===== src/rtl/alu_seq.sv =====
// alu_seq: registered, handshaked ALU with persistent carry for chained ADC.
// Ops: ADD, SUB, AND, OR, XOR, ADC, PASS and, when ALU_MUL_EN is defined, a
// WIDTH-cycle shift-add MUL. Without ALU_MUL_EN, op 6 returns err with a zero result.
module alu_seq #(
  parameter int unsigned WIDTH = 4
) (
  input  logic             clk,
  input  logic             rst_n,
  input  logic             in_valid,
  output logic             in_ready,
  input  logic [WIDTH-1:0] a,
  input  logic [WIDTH-1:0] b,
  input  logic [2:0]       op,
  output logic             out_valid,
  input  logic             out_ready,
  output logic [WIDTH-1:0] result,
  output logic [3:0]       flags,
  output logic             err
);

  typedef enum logic [2:0] {
    OP_ADD  = 3'd0,
    OP_SUB  = 3'd1,
    OP_AND  = 3'd2,
    OP_OR   = 3'd3,
    OP_XOR  = 3'd4,
    OP_ADC  = 3'd5,
    OP_MUL  = 3'd6,
    OP_PASS = 3'd7
  } op_t;

  logic             carry;
  logic             drain_ok;
  logic             accept;
  logic             start_mul;

  logic [WIDTH-1:0] bb;
  logic             cin;
  logic [WIDTH:0]   sum;
  logic [WIDTH-1:0] res_d;
  logic             c_d;
  logic             v_d;
  logic             err_d;
  logic             c_upd;
  logic [3:0]       flg_d;

  assign drain_ok = !out_valid || out_ready;
  assign accept   = in_valid && in_ready;

`ifdef ALU_MUL_EN
  localparam int unsigned CW = (WIDTH > 1) ? $clog2(WIDTH) : 1;

  typedef enum logic {IDLE, BUSY} state_t;

  state_t             state;
  logic [2*WIDTH-1:0] acc;
  logic [2*WIDTH-1:0] mcand;
  logic [WIDTH-1:0]   mplr;
  logic [CW-1:0]      cnt;
  logic [2*WIDTH-1:0] prod;
  logic               last;
  logic               mul_c;

  assign in_ready  = rst_n && (state == IDLE) && drain_ok;
  assign start_mul = accept && (op_t'(op) == OP_MUL);
  assign prod      = acc + (mplr[0] ? mcand : '0);
  assign last      = (cnt == CW'(WIDTH - 1));
  assign mul_c     = |prod[2*WIDTH-1:WIDTH];
`else
  assign in_ready  = rst_n && drain_ok;
  assign start_mul = 1'b0;
`endif

  // Single-cycle datapath: result, flags and carry-update for the presented op
  always_comb begin
    bb    = b;
    cin   = 1'b0;
    res_d = '0;
    c_d   = 1'b0;
    v_d   = 1'b0;
    err_d = 1'b0;
    c_upd = 1'b0;
    case (op_t'(op))
      OP_SUB: begin
        bb  = ~b;
        cin = 1'b1;
      end
      OP_ADC: cin = carry;
      default: ;
    endcase
    sum = {1'b0, a} + {1'b0, bb} + {{WIDTH{1'b0}}, cin};
    case (op_t'(op))
      OP_ADD, OP_SUB, OP_ADC: begin
        res_d = sum[WIDTH-1:0];
        c_d   = sum[WIDTH];
        v_d   = (a[WIDTH-1] == bb[WIDTH-1]) && (sum[WIDTH-1] != a[WIDTH-1]);
        c_upd = 1'b1;
      end
      OP_AND:  res_d = a & b;
      OP_OR:   res_d = a | b;
      OP_XOR:  res_d = a ^ b;
      OP_PASS: res_d = a;
      // Reached only in the build without a multiplier (otherwise start_mul diverts it)
      OP_MUL:  err_d = 1'b1;
      default: ;
    endcase
    flg_d = {res_d[WIDTH-1], v_d, c_d, (res_d == '0)};
  end

  // Control, result register, carry register and shift-add multiplier state
  always_ff @(posedge clk or negedge rst_n) begin
    if (!rst_n) begin
      out_valid <= 1'b0;
      result    <= '0;
      flags     <= '0;
      err       <= 1'b0;
      carry     <= 1'b0;
`ifdef ALU_MUL_EN
      state     <= IDLE;
      acc       <= '0;
      mcand     <= '0;
      mplr      <= '0;
      cnt       <= '0;
`endif
    end else begin
      // A drain clears out_valid; any load below at the same edge overrides it
      if (out_valid && out_ready) out_valid <= 1'b0;

      if (accept && !start_mul) begin
        result    <= res_d;
        flags     <= flg_d;
        err       <= err_d;
        out_valid <= 1'b1;
        if (c_upd) carry <= c_d;
      end

`ifdef ALU_MUL_EN
      case (state)
        IDLE: begin
          if (start_mul) begin
            state <= BUSY;
            acc   <= '0;
            mcand <= {{WIDTH{1'b0}}, a};
            mplr  <= b;
            cnt   <= '0;
          end
        end
        BUSY: begin
          if (!last) begin
            acc   <= prod;
            mcand <= mcand << 1;
            mplr  <= mplr >> 1;
            cnt   <= cnt + 1'b1;
          end else if (drain_ok) begin
            // Final step folds into the load so the accumulator is never written
            // while waiting for a full result register to drain.
            result    <= prod[WIDTH-1:0];
            flags     <= {prod[WIDTH-1], 1'b0, mul_c, (prod[WIDTH-1:0] == '0)};
            err       <= 1'b0;
            out_valid <= 1'b1;
            carry     <= mul_c;
            state     <= IDLE;
          end
        end
        default: state <= IDLE;
      endcase
`endif
    end
  end

endmodule


===== config.mk =====
export PLATFORM = asap7
export DESIGN_NAME = alu_seq
export DESIGN_NICKNAME = d
export VERILOG_FILES = /design/src/rtl/alu_seq.sv
export SDC_FILE = /design/constraint.sdc
export NUM_CORES = 1
export LEC_CHECK = 0
export ABC_AREA = 1
export BUFFER_PORTS_ARGS = -buffer_cell BUFx3_ASAP7_75t_R
export CORE_MARGIN = 2
export CORE_UTILIZATION = 55
export CORNER = TC
export CTS_BUF_LIST = BUFx16f_ASAP7_75t_R
export DETAILED_ROUTE_END_ITERATION = 8
export HOLD_SLACK_MARGIN = 15.0
export PLACE_DENSITY = 0.81
export SLEW_MARGIN = 20
export SYNTH_ARGS = -nofsm -noshare
export SYNTH_HDL_FRONTEND = slang
export SYNTH_SLANG_ARGS = --single-unit

===== constraint.sdc =====
# times in ps, capacitances in fF
create_clock -name clk -period 390 [get_ports clk]
set_clock_uncertainty 5 [all_clocks]
set_input_delay 19.5 -clock clk [delete_from_list [all_inputs] [get_ports clk]]
set_output_delay 19.5 -clock clk [all_outputs]
set_load 2 [all_outputs]

==> load_flow_metrics.sql, run 1 <==
INSERT INTO impl_metrics (metric_group, metric, value, unit) VALUES
('outcome', 'run_status', 'finished clean', ''),
('grt', 'globalRouteOverflowTotal', '0', ''),
('logic_synthesis', 'yosysWarningCount', '1', ''),
('floorplan', 'die_h', '9.44', 'um'),
('grt', 'first_global_vias', '1172', ''),
('timing', 'final_min_period_over_clock_period', '0.837', ''),
('clocking', 'post_cts.resized_instances', '0', ''),
('final_layout', 'area_growth', '27.0', '%'),
('final_layout', 'layout-drive-gt1-share', '0.294', ''),
('logic_synthesis', 'yosysUniqueCellTypes', '28', ''),
('floorplan', 'core_area', '27.4', 'um2'),
('floorplan', 'die_w', '9.44', 'um'),
('detailed_routing', 'routed-via-count', '1213', ''),
('final_layout', 'n_fill_cell', '146', ''),
('timing', 'max_slew.worst_pin.slew', '117', 'ps'),
('floorplan', 'die_area', '89.1', 'um2'),
('timing', 'final_max_slew_viol_count', '0', ''),
('logic_synthesis', 'netlist_instances', '140', ''),
('floorplan', 'start_util', '0.594', ''),
('detailed_routing', 'sum_of_routed_wire_length_over_all_layers', '320', 'um'),
('power', 'power.static_leakage', '14.8', 'nW'),
('final_layout', 'finalInstanceArea', '20.7', 'um2'),
('detailed_routing', 'routed_via_density', '5.64', ''),
('final_layout', 'diodes', '0', ''),
('clocking', 'worst_skew_pair.late_latency', '34', 'ps'),
('timing', 'fin_hold_ws', '23.8', 'ps'),
('critical_path', 'timing_worst_setup_path_type', 'register to register', ''),
('placement', 'gp_routability_congestion', '0.493', ''),
('critical_path', 'maximum_net_fanout_on_the_critical_path', '3', ''),
('timing', 'final_setup_fails', '0', ''),
('logic_synthesis', 'synth_async_reset_ratio', '1.00', ''),
('clocking', 'tritoncts', 'built', ''),
('clocking', 'clock_tree.buffer_depth', '2', ''),
('critical_path', 'critPathCaptureType', 'register', ''),
('placement', 'buffer_ports.inserted', '25', ''),
('clocking', 'number_of_levels_in_the_clock_h_tree', '1', ''),
('clocking', 'cts_num_sinks', '10', ''),
('detailed_routing', 'drcViolationCount', '0', ''),
('critical_path', 'worst_setup_path_start_kind', 'register', ''),
('floorplan', 'floorplan.io_pins', '26', ''),
('final_layout', 'finish.net_count', '196', ''),
('logic_synthesis', 'postSynthAreaPerCell', '0.116', 'um2'),
('detailed_routing', 'route.antenna.remaining_nets', '0', ''),
('clocking', 'clock_tree.root_cell', 'BUFx16f_ASAP7_75t_R', ''),
('logic_synthesis', 'postSynth.topFlopCell', 'DFFASRHQNx1_ASAP7_75t_R', ''),
('hold_path', 'min_path_type', 'input port to register', ''),
('floorplan', 'fp-row-count', '19', ''),
('placement', 'dpl_cell_area', '19.4', 'um2'),
('detailed_routing', 'drt_iter0_drc', '2', ''),
('logic_synthesis', 'mappedNetlistArea', '16.3', 'um2'),
('grt', 'global_route_wire_length_before_repair', '532', 'um'),
('clocking', 'cts_made_buffers', '3', ''),
('grt', 'grt_start_max_net_pins', '13', ''),
('timing', 'hold_viol', '0', ''),
('timing', 'layout_min_cycle_time', '327', 'ps'),
('grt', 'grtUsageTotal', '0.0453', ''),
('power', 'worst_ir_drop_on_vdd', '0.00662', 'V'),
('final_layout', 'post-route-util', '0.754', ''),
('placement', 'preCtsSetupSlack', '33.6', 'ps'),
('critical_path', 'endpoint_arrival_time_on_the_critical_path', '335', 'ps'),
('detailed_routing', 'detail_route.wl_per_cell', '1.49', 'um'),
('clocking', 'clk_pin_slew_worst_paths', '8', 'ps'),
('logic_synthesis', 'synth-seq-area-share', '0.233', ''),
('timing', 'max-slew-margin-rel', '0.634', ''),
('detailed_routing', 'drt_pre_antenna_iters', '2', ''),
('timing', 'setup_repair_after_global_routing_missed_its_margin', 'false', ''),
('logic_synthesis', 'synth_seq_cells', '10', ''),
('power', 'power_per_cell_area', '7810', 'mW/mm2'),
('critical_path', 'crit_required', '399', 'ps'),
('timing', 'fin_tns_setup', '0', 'ps'),
('job', 'cap_violations', '0', ''),
('timing', 'layout_setup_ws', '63.4', 'ps'),
('timing', 'timing.fmax', '3060', 'MHz'),
('placement', 'dp_hpwl', '277', 'um');
[worst paths after layout]
kind                           start   endpoint  slack [ps]  depth (start not counted)
setup / recovery               carry   flags[0]          63                          9
hold / removal             out_ready  out_valid          24                          4
setup reg to reg               carry   flags[0]          63                          9
hold reg to reg            result[2]  result[2]          52                          1
max in group asynchronous      rst_n  result[2]         336                          4
min in group asynchronous      rst_n   flags[1]          31                          4
[layout make-up]
class                   count  area [um2]  area share
clock buffers               3       0.962      0.0465
inverters                  34        1.63      0.0789
multi-input cells          90        10.2       0.493
flip-flops and latches     10        3.79       0.183
well taps                  38        1.11      0.0536
tie cells                  10       0.437      0.0211
repair buffers             30        2.55       0.123
[state kept, by name, indices dropped and copies added, names as in the netlist]
| signal | count |
|---|---|
| result | 4 |
| flags | 3 |
| carry | 1 |
| err | 1 |
| out_valid | 1 |
[through the flow]
stage	power [mW]	instances
6_report	0.162	215
5_1_grt	0.166	215
4_1_cts	0.163	215
3_5_place_dp	0.0942	207
3_3_place_gp	0.0933	207
2_1_floorplan	0.0780	149
[worst max-delay path, stage by stage, from the launching register on]
cell and delay [ps]:
DFFASRHQNx1_ASAP7_75t_R 65, AO21x1_ASAP7_75t_R 32, FAx1_ASAP7_75t_R 35, INVx1_ASAP7_75t_R 22
FAx1_ASAP7_75t_R 57, AOI22x1_ASAP7_75t_R 25, OAI21x1_ASAP7_75t_R 19, NOR2x1_ASAP7_75t_R 16
NAND3x1_ASAP7_75t_R 13, OAI21x1_ASAP7_75t_R 15
[cells in the mapped netlist (3+ instances only)]
library cell             count  area share
INVx1_ASAP7_75t_R           28       0.075
NOR2x1_ASAP7_75t_R          20        0.11
OAI21x1_ASAP7_75t_R         19        0.14
AOI21x1_ASAP7_75t_R         10       0.072
DFFASRHQNx1_ASAP7_75t_R     10        0.23
AO21x1_ASAP7_75t_R           7       0.038
NAND2x1_ASAP7_75t_R          7       0.038
BUFx2_ASAP7_75t_R            4       0.018
AND3x1_ASAP7_75t_R           3       0.016
INVx2_ASAP7_75t_R            3       0.011
NOR2x2_ASAP7_75t_R           3       0.027
OAI22x1_ASAP7_75t_R          3       0.027
[metal layers]
metal,wire [um],track usage,up-vias
M1,-,-,491
M2,108,0.0878,653
M3,172,0.0992,56
M4,24,0.0150,13
M5,14,0.0162,0
M6,0,0,0
M7,0,0,-
[what timing repair did]
item,in CTS,in global routing
hold buffers,5,0
setup buffers,0,0
endpoints found under the hold margin,11,0
[cells in the final DEF (no fill, tap or decap)]
cell type,Yosys,layout
XNOR2x2_ASAP7_75t_R,1,1
AOI21x1_ASAP7_75t_R,10,10
BUFx16f_ASAP7_75t_R,1,3
NAND3x1_ASAP7_75t_R,2,2
INVx4_ASAP7_75t_R,1,1
NOR3x2_ASAP7_75t_R,1,1
XOR2x1_ASAP7_75t_R,1,1
INVx2_ASAP7_75t_R,3,3
DFFASRHQNx1_ASAP7_75t_R,10,10
XOR2x2_ASAP7_75t_R,2,2
NOR2x2_ASAP7_75t_R,3,3
INVx3_ASAP7_75t_R,2,2
OA21x2_ASAP7_75t_R,1,1
AND2x2_ASAP7_75t_R,2,2
NAND2x1_ASAP7_75t_R,7,7
BUFx2_ASAP7_75t_R,4,5
INVx1_ASAP7_75t_R,28,28
BUFx3_ASAP7_75t_R,0,25
AOI22x1_ASAP7_75t_R,1,1
TIEHIx1_ASAP7_75t_R,1,10
NAND2x2_ASAP7_75t_R,2,2
AND3x1_ASAP7_75t_R,3,3
AO21x1_ASAP7_75t_R,7,7
NOR2x1_ASAP7_75t_R,20,20
OAI22x1_ASAP7_75t_R,3,3
FAx1_ASAP7_75t_R,2,2
AND2x4_ASAP7_75t_R,1,1
OAI21x1_ASAP7_75t_R,19,19
OR3x1_ASAP7_75t_R,2,2
[logic make-up (layout without fill, tap and decap cells)]
family	after synthesis	after routing	share of synthesized area
buffers and inverters	39	67	0.138
adder cells (fa/ha/maj)	2	2	0.0251
other	1	10	0.00269
AND/OR/NAND/NOR	43	43	0.274
flip-flops	10	10	0.233
XOR/XNOR	4	4	0.0403
AO/OA/AOI/OAI	41	41	0.287
[report_power, final]
group	switching, mW	internal [mW]
combinational	0.0346	0.0251
clock	0.0141	0.0530
sequential	0.00349	0.0313
total	0.0522	0.109
Note: power is estimated with default switching activity, not from simulation.
==> run 2, diff against run 1 <==
==> constraint.sdc (replaced) <==
# times in ps, capacitances in fF
create_clock -name clk -period 338 [get_ports clk]
set_clock_uncertainty 5 [all_clocks]
set_input_delay 16.9 -clock clk [delete_from_list [all_inputs] [get_ports clk]]
set_output_delay 16.9 -clock clk [all_outputs]
set_load 2 [all_outputs]
==> run 2 against run 1 <==
  * Count of clock-buffer cells in the layout unchanged
  * Global-route usage grew 0.20 points
  * Critical path depth is the same
  * Power up 18%
  * Core utilization rose by 1.2 points
  * First-iteration DRC count rose to 9.0 times the previous value
  * Wire length shrank 1.6%
  * Sequential power increased by 15%
  * Fmax rose by 6.0%
  * Critical path type unchanged
  * Non-clock buffer count increased by 3
  * Clock power up 19%
==> load_flow_metrics.sql, run 2 (synthesized netlist as in run 1, its figures left out) <==
INSERT INTO impl_metrics (metric_group, metric, value, unit) VALUES
('outcome', 'run_status', 'finished clean', ''),
('clocking', 'post_cts.resized_instances', '0', ''),
('grt', 'grt_start_max_net_pins', '11', ''),
('final_layout', 'diodes', '0', ''),
('placement', 'preCtsSetupSlack', '14.0', 'ps'),
('hold_path', 'hold_path.startpoint', 'a[0]', ''),
('detailed_routing', 'drt_iter0_drc', '18', ''),
('hold_path', 'min_path_type', 'input port to register', ''),
('timing', 'layout_setup_ws', '29.9', 'ps'),
('critical_path', 'timing.critical_path.from', 'carry', ''),
('floorplan', 'start_util', '0.594', ''),
('power', 'power_per_cell_area', '9040', 'mW/mm2'),
('job', 'cap_violations', '0', ''),
('critical_path', 'maximum_net_fanout_on_the_critical_path', '2', ''),
('final_layout', 'n_fill_cell', '131', ''),
('grt', 'grtUsageTotal', '0.0472', ''),
('grt', 'global_route_wire_length_before_repair', '546', 'um'),
('critical_path', 'r2r-start', 'carry', ''),
('critical_path', 'worstPathCellList', 'AO21x1, FAx1, INVx1, FAx1, AOI22x1, OAI21x1, NOR2x1, NAND3x1, OAI21x1', ''),
('power', 'power.static_leakage', '15.3', 'nW'),
('placement', 'dp_hpwl', '283', 'um'),
('clocking', 'tritoncts', 'built', ''),
('critical_path', 'worst_setup_path_start_kind', 'register', ''),
('detailed_routing', 'detail_route.wl_per_cell', '1.44', 'um'),
('power', 'worst_ir_drop_on_vdd', '0.00636', 'V'),
('clocking', 'worst_skew_pair.late_latency', '35', 'ps'),
('timing', 'setup_repair_after_global_routing_missed_its_margin', 'false', ''),
('floorplan', 'die_area', '89.1', 'um2'),
('timing', 'layout_min_cycle_time', '308', 'ps'),
('final_layout', 'layout.cells.most_common_list', 'INVx1_ASAP7_75t_R, BUFx3_ASAP7_75t_R, NOR2x1_ASAP7_75t_R', ''),
('timing', 'final_setup_fails', '0', ''),
('floorplan', 'floorplan.io_pins', '26', ''),
('power', 'totalPowerFinal', '0.190', 'mW'),
('floorplan', 'die_w', '9.44', 'um'),
('detailed_routing', 'drt_pre_antenna_iters', '3', ''),
('detailed_routing', 'route.antenna.remaining_nets', '0', ''),
('final_layout', 'finish.net_count', '199', ''),
('final_layout', 'area_growth', '29.0', '%'),
('clocking', 'clock_tree.root_cell', 'BUFx16f_ASAP7_75t_R', ''),
('clocking', 'clock_tree.buffer_depth', '2', ''),
('clocking', 'number_of_levels_in_the_clock_h_tree', '1', ''),
('detailed_routing', 'routed-via-count', '1190', ''),
('detailed_routing', 'drcViolationCount', '0', ''),
('floorplan', 'die_h', '9.44', 'um'),
('timing', 'max_slew.worst_pin.slew', '67.1', 'ps'),
('critical_path', 'crit_required', '348', 'ps'),
('floorplan', 'fp-row-count', '19', ''),
('critical_path', 'endpoint_arrival_time_on_the_critical_path', '318', 'ps'),
('placement', 'gp_routability_congestion', '0.504', ''),
('final_layout', 'largest_reg_flops', '4', ''),
('clocking', 'cts_num_sinks', '10', ''),
('clocking', 'cts_made_buffers', '3', ''),
('timing', 'timing.fmax', '3250', 'MHz'),
('timing', 'fin_tns_setup', '0', 'ps'),
('grt', 'first_global_vias', '1208', ''),
('final_layout', 'largest_registers_in_the_final_layout', 'result: 4 flops, flags: 3 flops', ''),
('final_layout', 'layout-drive-gt1-share', '0.309', ''),
('final_layout', 'registers.top_by_ff_count', 'result', ''),
('critical_path', 'timing_worst_setup_path_type', 'register to register', ''),
('floorplan', 'core_area', '27.4', 'um2'),
('timing', 'final_min_period_over_clock_period', '0.912', ''),
('critical_path', 'cpPeakStageDelay', '65', 'ps'),
('timing', 'max-slew-margin-rel', '0.790', ''),
('detailed_routing', 'sum_of_routed_wire_length_over_all_layers', '315', 'um'),
('grt', 'globalRouteOverflowTotal', '0', ''),
('critical_path', 'cpMaxStageDelayCell', 'DFFASRHQNx1_ASAP7_75t_R', ''),
('placement', 'buffer_ports.inserted', '25', ''),
('timing', 'final_max_slew_viol_count', '0', ''),
('detailed_routing', 'routed_via_density', '5.43', ''),
('clocking', 'clk_pin_slew_worst_paths', '8', 'ps'),
('timing', 'hold_viol', '0', ''),
('critical_path', 'critPathCaptureType', 'register', '');
==> run 2: timing repair <==
action | in CTS | in global routing
hold buffers | 5 | 0
endpoints found under the hold margin | 11 | 0
setup buffers | 0 | 0
==> run 2: cell type report <==
class	count	area, um2	area share
Multi-Input combinational cell	90	10.2	0.486
Sequential cell	10	3.79	0.180
Timing Repair Buffer	33	2.81	0.134
Inverter	34	1.63	0.0777
Tap cell	38	1.11	0.0527
Clock buffer	3	0.962	0.0458
Tie cell	10	0.437	0.0208
Clock inverter	1	0.0583	0.00278
==> run 2: worst paths after layout <==
kind,end,slack (ps),cells past startpoint
worst max-delay path,flags[0],30,9
worst min-delay path,result[0],19,4
worst max register to register,flags[0],30,9
worst min register to register,result[2],52,1
max in group asynchronous,result[2],287,4
min in group asynchronous,flags[2],28,4
==> run 2: power breakdown <==
group	internal (mW)	switching [mW]	total (mW)	leakage, nW
logic	0.0298	0.0400	0.0698	12.0
clock network	0.0620	0.0182	0.0801	1.59
registers	0.0361	0.00392	0.0400	1.65
==> run 2: metrics by stage <==
step / instances / util / instance area (um2) / hold WS, ps
floorplan: 149 / - / 16.7 / -9.26
CTS: 219 / 0.766 / 21.0 / 19.0
global route: 219 / 0.766 / 21.0 / 20.0
detailed placement: 210 / 0.716 / 19.6 / 10.9
global placement: 210 / 0.716 / 19.6 / 10.5
finish: 219 / 0.766 / 21.0 / 18.8
==> run 2: metal layers <==
layer | routed length [um] | global-route usage | vias up
M4 | 24 | 0.0119 | 16
M3 | 165 | 0.0972 | 54
M5 | 22 | 0.0263 | 0
M7 | 0 | 0 | -
M2 | 104 | 0.0942 | 622
M1 | - | - | 498
M6 | 0 | 0 | 0
==> run 2: critical path, delay by kind of cell (launching register included) <==
family | cells | cell delay (ps)
AOI/OAI and AO/OA | 4 | 88
adders and majority gates | 2 | 83
buffers and inverters | 1 | 19
DFF | 1 | 65
and+or+nand+nor | 2 | 28
